[src/rtl/rf_wb_arbiter.sv]
// Writeback arbiter for the 7x16 register file write port.
// Chooses between the execute unit (EXE) and the load/memory unit (MEM).
// MEM normally wins, but EXE gets forced priority after MAX_WAIT denials.
// Also keeps a load scoreboard and produces the issue-stage read hazard.
module rf_wb_arbiter #(
  parameter int MAX_WAIT = 3,
  parameter int DW       = 16
) (
  input  logic          clk,
  input  logic          reset,
  input  logic          exe_valid,
  input  logic [2:0]    exe_rd,
  input  logic [DW-1:0] exe_data,
  output logic          exe_ready,
  input  logic          mem_valid,
  input  logic [2:0]    mem_rd,
  input  logic [DW-1:0] mem_data,
  output logic          mem_ready,
  input  logic          ld_issue_valid,
  input  logic [2:0]    ld_issue_rd,
  output logic          ld_issue_ready,
  input  logic [2:0]    hz_rs1,
  input  logic [2:0]    hz_rs2,
  output logic          hazard,
  output logic [6:0]    busy,
  output logic [2:0]    rf_rd,
  output logic [DW-1:0] rf_wdata,
  output logic          rf_en
);

  localparam logic [3:0] MAX_WAIT_C = 4'(MAX_WAIT);

  // One-hot scoreboard mask for a register; r0 has no scoreboard bit.
  function automatic logic [6:0] reg_mask(input logic [2:0] r);
    logic [6:0] m;
    if (r == 3'd0) begin
      m = 7'd0;
    end else begin
      m = 7'd1 << (r - 3'd1);
    end
    return m;
  endfunction

  logic [3:0]    cnt_r;
  logic [6:0]    busy_r;
  logic          rf_en_r;
  logic [2:0]    rf_rd_r;
  logic [DW-1:0] rf_wdata_r;
  logic          src_mem_r;

  logic          exe_win_s;
  logic          mem_win_s;
  logic          ld_ready_s;
  logic [6:0]    wr_mask_s;
  logic [6:0]    clr_mask_s;
  logic [6:0]    set_mask_s;
  logic [6:0]    busy_nxt_s;
  logic [3:0]    cnt_nxt_s;

  // Arbitration: MEM wins contention unless EXE has waited MAX_WAIT cycles.
  always_comb begin
    exe_win_s = 1'b0;
    mem_win_s = 1'b0;
    if (exe_valid && (!mem_valid || (cnt_r == MAX_WAIT_C))) begin
      exe_win_s = 1'b1;
    end else begin
      exe_win_s = 1'b0;
    end
    if (mem_valid && !exe_win_s) begin
      mem_win_s = 1'b1;
    end else begin
      mem_win_s = 1'b0;
    end
  end

  // Starvation counter next value: count denied EXE cycles, saturating.
  always_comb begin
    cnt_nxt_s = 4'd0;
    if (exe_valid && !exe_win_s) begin
      if (cnt_r == MAX_WAIT_C) begin
        cnt_nxt_s = cnt_r;
      end else begin
        cnt_nxt_s = cnt_r + 4'd1;
      end
    end else begin
      cnt_nxt_s = 4'd0;
    end
  end

  // Scoreboard update and hazard: a MEM write landing clears, an accepted load issue sets (set wins).
  always_comb begin
    wr_mask_s  = 7'd0;
    clr_mask_s = 7'd0;
    set_mask_s = 7'd0;
    ld_ready_s = ~|(reg_mask(ld_issue_rd) & busy_r);
    if (rf_en_r) begin
      wr_mask_s = reg_mask(rf_rd_r);
    end else begin
      wr_mask_s = 7'd0;
    end
    if (rf_en_r && src_mem_r) begin
      clr_mask_s = reg_mask(rf_rd_r);
    end else begin
      clr_mask_s = 7'd0;
    end
    if (ld_issue_valid && ld_ready_s) begin
      set_mask_s = reg_mask(ld_issue_rd);
    end else begin
      set_mask_s = 7'd0;
    end
    busy_nxt_s = (busy_r & ~clr_mask_s) | set_mask_s;
  end

  // Starvation counter and scoreboard state.
  always_ff @(posedge clk or posedge reset) begin
    if (reset) begin
      cnt_r  <= 4'd0;
      busy_r <= 7'd0;
    end else begin
      cnt_r  <= cnt_nxt_s;
      busy_r <= busy_nxt_s;
    end
  end

  // Registered write port: capture the accepted request; rd=0 completes without enabling.
  always_ff @(posedge clk or posedge reset) begin
    if (reset) begin
      rf_en_r    <= 1'b0;
      rf_rd_r    <= 3'd0;
      rf_wdata_r <= '0;
      src_mem_r  <= 1'b0;
    end else if (exe_win_s) begin
      rf_en_r    <= (exe_rd != 3'd0);
      rf_rd_r    <= exe_rd;
      rf_wdata_r <= exe_data;
      src_mem_r  <= 1'b0;
    end else if (mem_win_s) begin
      rf_en_r    <= (mem_rd != 3'd0);
      rf_rd_r    <= mem_rd;
      rf_wdata_r <= mem_data;
      src_mem_r  <= 1'b1;
    end else begin
      rf_en_r    <= 1'b0;
      rf_rd_r    <= rf_rd_r;
      rf_wdata_r <= rf_wdata_r;
      src_mem_r  <= src_mem_r;
    end
  end

  assign exe_ready      = exe_win_s;
  assign mem_ready      = mem_win_s;
  assign ld_issue_ready = ld_ready_s;
  assign hazard         = |((reg_mask(hz_rs1) | reg_mask(hz_rs2)) & (busy_r | wr_mask_s));
  assign busy           = busy_r;
  assign rf_en          = rf_en_r;
  assign rf_rd          = rf_rd_r;
  assign rf_wdata       = rf_wdata_r;

endmodule

[config.mk]
export PLATFORM = ihp-sg13g2
export DESIGN_NAME = rf_wb_arbiter
export DESIGN_NICKNAME = d
export VERILOG_FILES = /design/src/rtl/rf_wb_arbiter.sv
export SDC_FILE = /design/constraint.sdc
export NUM_CORES = 1
export LEC_CHECK = 0
export ABC_AREA = 1
export BUFFER_PORTS_ARGS = -buffer_cell sg13g2_buf_2
export CAP_MARGIN = 20
export CORE_MARGIN = 20
export CORE_UTILIZATION = 35
export CTS_CLUSTER_SIZE = 8
export DETAILED_ROUTE_END_ITERATION = 7
export GPL_TIMING_DRIVEN = 0
export PLACE_DENSITY = 0.63
export SLEW_MARGIN = 20
export SYNTH_ARGS = -nofsm -noshare
export SYNTH_HDL_FRONTEND = slang
export SYNTH_SLANG_ARGS = --single-unit
[constraint.sdc]
create_clock -name clk -period 0.9 [get_ports clk]
set_input_delay 0.09 -clock clk [delete_from_list [all_inputs] [get_ports clk]]
set_output_delay 0.09 -clock clk [all_outputs]
set_load 0.01 [all_outputs]
# Yosys cells after proc, flatten, opt, wreduce, memory -nomap -nowiden
# Cells that the tools add are included.
# op_classes
n_eq_ne	2
muxes	19
reduce_logical	18
shifts	4
add_sub_neg	5
bitwise	7
# ops
operator	n
2-to-1 mux 7 bit	7
2-to-1 mux 16 bit	2
left shift 1 x 3 -> 7 bit, first input constant	4
bitwise AND 7 bit	3
bitwise OR 7 bit	3
OR reduction 7 bit	2
zero test 3 bit	4
subtractor 3 x 1 -> 3 bit, second input constant	4
2-to-1 mux 4 bit	2
inverter 7 bit	1
2-to-1 mux 1 bit	6
2-to-1 mux 3 bit	2
nonzero test 3 bit	2
logical AND 1 bit	5
adder 4 x 1 -> 4 bit, second input constant	1
== test 4 x 2 -> 1 bit, second input constant	1
zero test 1 bit	3
!= test 2 bit, second input constant	1
nonzero test 2 bit	1
logical OR 1 bit	1
# word_totals
out_inout_bits	31
ff_bits	32
word_cells	61

# Logic depth before layout (Yosys ltp)
# logic_depth
ltp_word	9
depth_mapped	8

# Worst setup path after synthesis
# Ideal clock, no wire load.
# synth_timing
kind	register -> register
from	register cnt_r[0]
to	register src_mem_r
path_slack_ps	88
setup_ps	119
required_time_ps	781
path_buffers	1
synth_period_minus_slack_ps	812
stages_incl_launch_ff	6
t_arrival_ps	693
cell_sequence	dfrbpq_1 > nand2_2 > o21ai_1 > nand2_2 > buf_4 > a21o_1
# synth_via
elab_chain_cells	8
# synth_rtl
item	line	source
from (decl)	44	logic [3:0] cnt_r;
from (signal assigned)	120	cnt_r <= cnt_nxt_s;
== test 4 x 2 -> 1 bit *	64	if (exe_valid && (!mem_valid || (cnt_r == MAX_WAIT_C))) begin
logical OR 1 bit *	64	
logical AND 1 bit *	64	
2-to-1 mux 1 bit *	64	
zero test 1 bit	69	if (mem_valid && !exe_win_s) begin
logical AND 1 bit	69	
2-to-1 mux 1 bit	69	
nonzero test 2 bit (no line)	n/a	
to (signal assigned)	146	src_mem_r <= src_mem_r;
to (decl)	49	logic src_mem_r;
# Mark *: on every way between the ends. The rest lies on a longest branch, timed or not.
# A chain may end at the register's enable or synchronous reset.

# Final worst setup path
# layout_timing
from	register cnt_r[2]
to	register rf_rd_r[1], in the netlist rf_rd[1]
# layout_via
elab_chain_cells	8
# layout_rtl
item	line	source
== test 4 x 2 -> 1 bit *	64	
logical OR 1 bit *	64	
logical AND 1 bit *	64	
2-to-1 mux 1 bit *	64	
zero test 1 bit	69	
logical AND 1 bit	69	
2-to-1 mux 1 bit	69	
nonzero test 2 bit (no line)	n/a	
to (signal assigned)	134	rf_rd_r <= exe_rd;
to (signal assigned)	139	rf_rd_r <= mem_rd;
to (signal assigned)	144	rf_rd_r <= rf_rd_r;
to (decl)	47	logic [2:0] rf_rd_r;
# Marked as above.

==> flow_summary_export.csv <==
group,metric,value,unit
place,preCtsSetupSlack,-0.320,ns
route,route.vias.total,2166,
critical_path,rrSetupSlack,-0.17,ns
place,placedCellCount,344,
layout,area_of_the_multi_input_gates,0.00167,sq mm
power_and_ir_drop,power_frac_seq,57.9,%
clock_network,cts-buffers-inserted,9,
clock_network,cts.htree.levels,3,
die,nWellTaps,0,
layout,syn2layout_area_growth,47.0,%
outcome,outcome,"finished, violations left",
power_and_ir_drop,power.switching,0.949,mW
synthesis,ys_dominant_reg_cell,"sg13g2_dfrbpq_1",
grt,grt_first_pass_wirelength,14100,um
critical_path,crit_buf_inv,5,
sta,finalWorstPathRequiredPeriod,1.07,ns
clock_network,clk_pin_slew_worst_paths,0.04,ns
place,dpl.hpwl,7280,um
critical_path,timing.critical_path.from_type,"flip-flop",
synthesis,syn_area_per_cell,14.1,sq um
sta,tightestPinTransition,0.254,ns
power_and_ir_drop,report.power.total,4.05,mW
sta,drv_fanout,0,
die,floorplan.initialDensity,37.3,%
grt,first_global_vias,2178,
clock_network,clock_sinks,32,
synthesis,syn_nets,301,
route,detail_route.drc_violations,0,
sta,maximum_achievable_frequency,934,MHz
clock_network,ctsHoldBuffers,0,
power_and_ir_drop,clockPowerShare,16.9,%
route,route.detailed.vias_per_inst,5.57,
grt,pin_count_of_the_biggest_net_entering_global_routing,9,
synthesis,synth_sequential_area_ratio,44.5,%
sta,finalSetupViolations,26,
power_and_ir_drop,power.internal,3.10,mW
critical_path,worst_setup_path_end_kind,"flip-flop",
power_and_ir_drop,power.share.switching,23.4,%
clock_network,cts.path.max_buffers,2,
route,wl_metal4,149,um
critical_path,worst_ep_required_time,1.00,ns
layout,fin_nets,443,
synthesis,synthDominantCellAreaShare,44.5,%
layout,post_layout_nonfiller_instances,389,
critical_path,cell_chain_critical_path,"inv_4 -> nand2_2 -> o21ai_1 -> nand2_2 -> buf_2 -> buf_8 -> buf_16 -> buf_16 -> nand3_1 -> nand3_1",
min_path,worst_hold_startpoint,"exe_data[10]",
critical_path,critPathMaxStageDelay,0.20,ns
power_and_ir_drop,combinationalPowerShare,25.2,%
sta,relSlewSlack,89.9,%
critical_path,timing.setup.critical_path_class,"flip-flop to flip-flop",
die,ioPinCount,83,
synthesis,synth.ff_latch_count,32,
clock_network,tritoncts,"done",
route,dr.first_iter.drc_count,105,
grt,antenna_found_initial,0,
route,metal2_length,4940,um
clock_network,clk_root_buffer_cell,"sg13g2_buf_4",
synthesis,synth_area_leaders,"sg13g2_dfrbpq_1, sg13g2_nand3_1, sg13g2_nand2_1",
outcome,failed_checks,"negative setup slack",
sta,timing.final.hold_violations,0,
power_and_ir_drop,vdd_ir_drop_max,5410,uV
route,detailedRoute.firstPassIterationCount,4,
sta,crit_share_post_route,119,%
flow_run,maxCapViolCount,0,
layout,n_fill_cell,550,
critical_path,reg2reg_from,"cnt_r[2]",
die,floorplan.die_area,0.0197,sq mm
critical_path,cpLargestDelayFamily,"buffers and inverters",
synthesis,syn_area,0.00352,sq mm
layout,proportion_of_layout_cells_with_a_drive_suffix_above_1,43.2,%
grt,global_route.overflow_total,0,
layout,insertedDiodeCount,0,
grt,grtUsageTotal,6.56,%
die,die_height,140,um
sta,clock-skew-final,0.00541,ns
critical_path,critical_path.startpoint,"cnt_r[2]",
route,antenna_left,0,
critical_path,critical_path_arrival,1.17,ns
sta,maxSlewViolCount,0,
synthesis,cell_type_contributing_the_most_total_cell_area_after_synthesis,"sg13g2_dfrbpq_1",
die,number_of_rows_in_the_core_area,25,
layout,seqCellArea,0.00159,sq mm
min_path,hold_path_class,"primary input to flip-flop",
sta,rsz0062_at_grt,"true",
power_and_ir_drop,cell_pwr_density,782,mW/mm^2
synthesis,synthesis.yosys.warnings,1,
place,port_buffers,82,
place,gp_routability_congestion,0.559,
route,metal3RoutedLength,4290,um
power_and_ir_drop,power.leakage,305,nW
synthesis,synth_most_common_cell,"sg13g2_nand3_1",
route,route.final.wire_length,9380,um
synthesis,synth.top_cells.by_count,"sg13g2_nand3_1, sg13g2_nand2_1, sg13g2_dfrbpq_1",
critical_path,worst_path_max_delay_cell,"sg13g2_dfrbpq_2",
clock_network,worstSkewPairLatency,0.22,ns
die,die_width,140,um
synthesis,yosys.cell_types.count,21,
die,design.core.area,0.00943,sq mm
synthesis,post_synthesis_cells,249,
sta,worst_slack,-0.170,ns
critical_path,path_max_fanout,8,
route,routedWlPerCell,24.1,um
-- what timing repair did --
action	CTS	global route
pin swaps	14	16
hold endpoints to repair	0	0
gates resized for setup	39	25
setup buffers	34	13
endpoints found under the setup margin	24	35
-- path summary, 6_finish.rpt --
kind | end | cells after the start
max in group asynchronous | rf_wdata[2] | 5
setup / recovery | rf_rd[1] | 10
setup reg to reg | rf_rd[1] | 10
hold / removal | rf_wdata[10] | 3
min in group asynchronous | rf_wdata[8] | 3
hold reg to reg | busy[6] | 2
-- sequential cells by signal, summed over array words and instances (netlist names) --
| signal | flops |
|---|---|
| rf_wdata | 16 |
| busy | 7 |
| cnt_r | 4 |
| rf_rd | 3 |
| rf_en | 1 |
| src_mem_r | 1 |
-- layout make-up --
| type | count | area share, % |
|---|---|---|
| Multi-Input combinational cell | 185 | 32.2 |
| Buffer | 6 | 3.26 |
| Sequential cell | 32 | 30.7 |
| Clock buffer | 9 | 2.52 |
| Timing Repair Buffer | 132 | 27.8 |
| Inverter | 25 | 3.54 |
-- power groups by stage --
stage                     clock network, mW  registers, mW  logic [mW]
after global routing                  0.759           2.37        1.12
after global placement                    0           2.35       0.787
after CTS                             0.709           2.35       0.934
final                                 0.684           2.35        1.02
after detailed placement                  0           2.35       0.814
after floorplan                           0           2.36       0.355
-- stage by stage --
step | cell area [sq um] | hold slack, ns | TNS [ns] | util, %
finish | 5180 | 0.0504 | -3.46 | 54.9
global route | 5180 | 0.0354 | -5.06 | 54.9
CTS | 4940 | 0.0470 | -3.18 | 52.3
detailed placement | 4360 | 0.273 | -6.31 | 46.2
global placement | 4270 | 0.268 | -7.75 | 45.2
floorplan | 3520 | 0.183 | 0 | -
-- layer usage --
layer	up-vias	GRT usage (%)	part of all wire, %
Metal1	1142	-	-
Metal2	981	16.2	53
Metal3	43	10.7	46
Metal4	0	0	1.6
Metal5	-	0	0
-- worst reg2reg max path, stage delays in order (launching register included) --
cell and delay (ns):
sg13g2_dfrbpq_2 0.20, sg13g2_inv_4 0.03, sg13g2_nand2_2 0.04, sg13g2_o21ai_1 0.12, sg13g2_nand2_2 0.10, sg13g2_buf_2 0.10, sg13g2_buf_8 0.08, sg13g2_buf_16 0.07
sg13g2_buf_16 0.07, sg13g2_nand3_1 0.04, sg13g2_nand3_1 0.09
-- cell families after synthesis --
kind of cell	after synthesis	synth area share, %
and+or+nand+nor	163	40.5
DFF	32	44.5
AOI/OAI and AO/OA	21	5.56
xor gates and xnor gates	1	0.412
buffers and inverters	32	8.96
-- layout by cell type (no fill, tap or decap) --
| cell type | netlist | final |
|---|---|---|
| sg13g2_nor3_1 | 9 | 5 |
| sg13g2_nand2_2 | 23 | 23 |
| sg13g2_buf_8 | 0 | 6 |
| sg13g2_a22oi_1 | 1 | 1 |
| sg13g2_buf_4 | 3 | 10 |
| sg13g2_nand2_1 | 39 | 39 |
| sg13g2_nor3_2 | 0 | 4 |
| sg13g2_inv_2 | 5 | 10 |
| sg13g2_dfrbpq_1 | 32 | 21 |
| sg13g2_inv_4 | 1 | 3 |
| sg13g2_nor2b_1 | 1 | 1 |
| sg13g2_buf_2 | 2 | 87 |
| sg13g2_inv_1 | 18 | 11 |
| sg13g2_nor2_1 | 18 | 18 |
| sg13g2_nand3_1 | 67 | 67 |
| sg13g2_inv_8 | 1 | 1 |
| sg13g2_xnor2_1 | 1 | 1 |
| sg13g2_o21ai_1 | 19 | 19 |
| sg13g2_nor2_2 | 3 | 3 |
| sg13g2_buf_16 | 2 | 9 |
| sg13g2_buf_1 | 0 | 35 |
| sg13g2_nand2b_2 | 1 | 1 |
| sg13g2_nand2b_1 | 2 | 2 |
| sg13g2_a21o_1 | 1 | 1 |
| sg13g2_dfrbpq_2 | 0 | 11 |
Note: power is estimated with default switching activity, not from simulation.
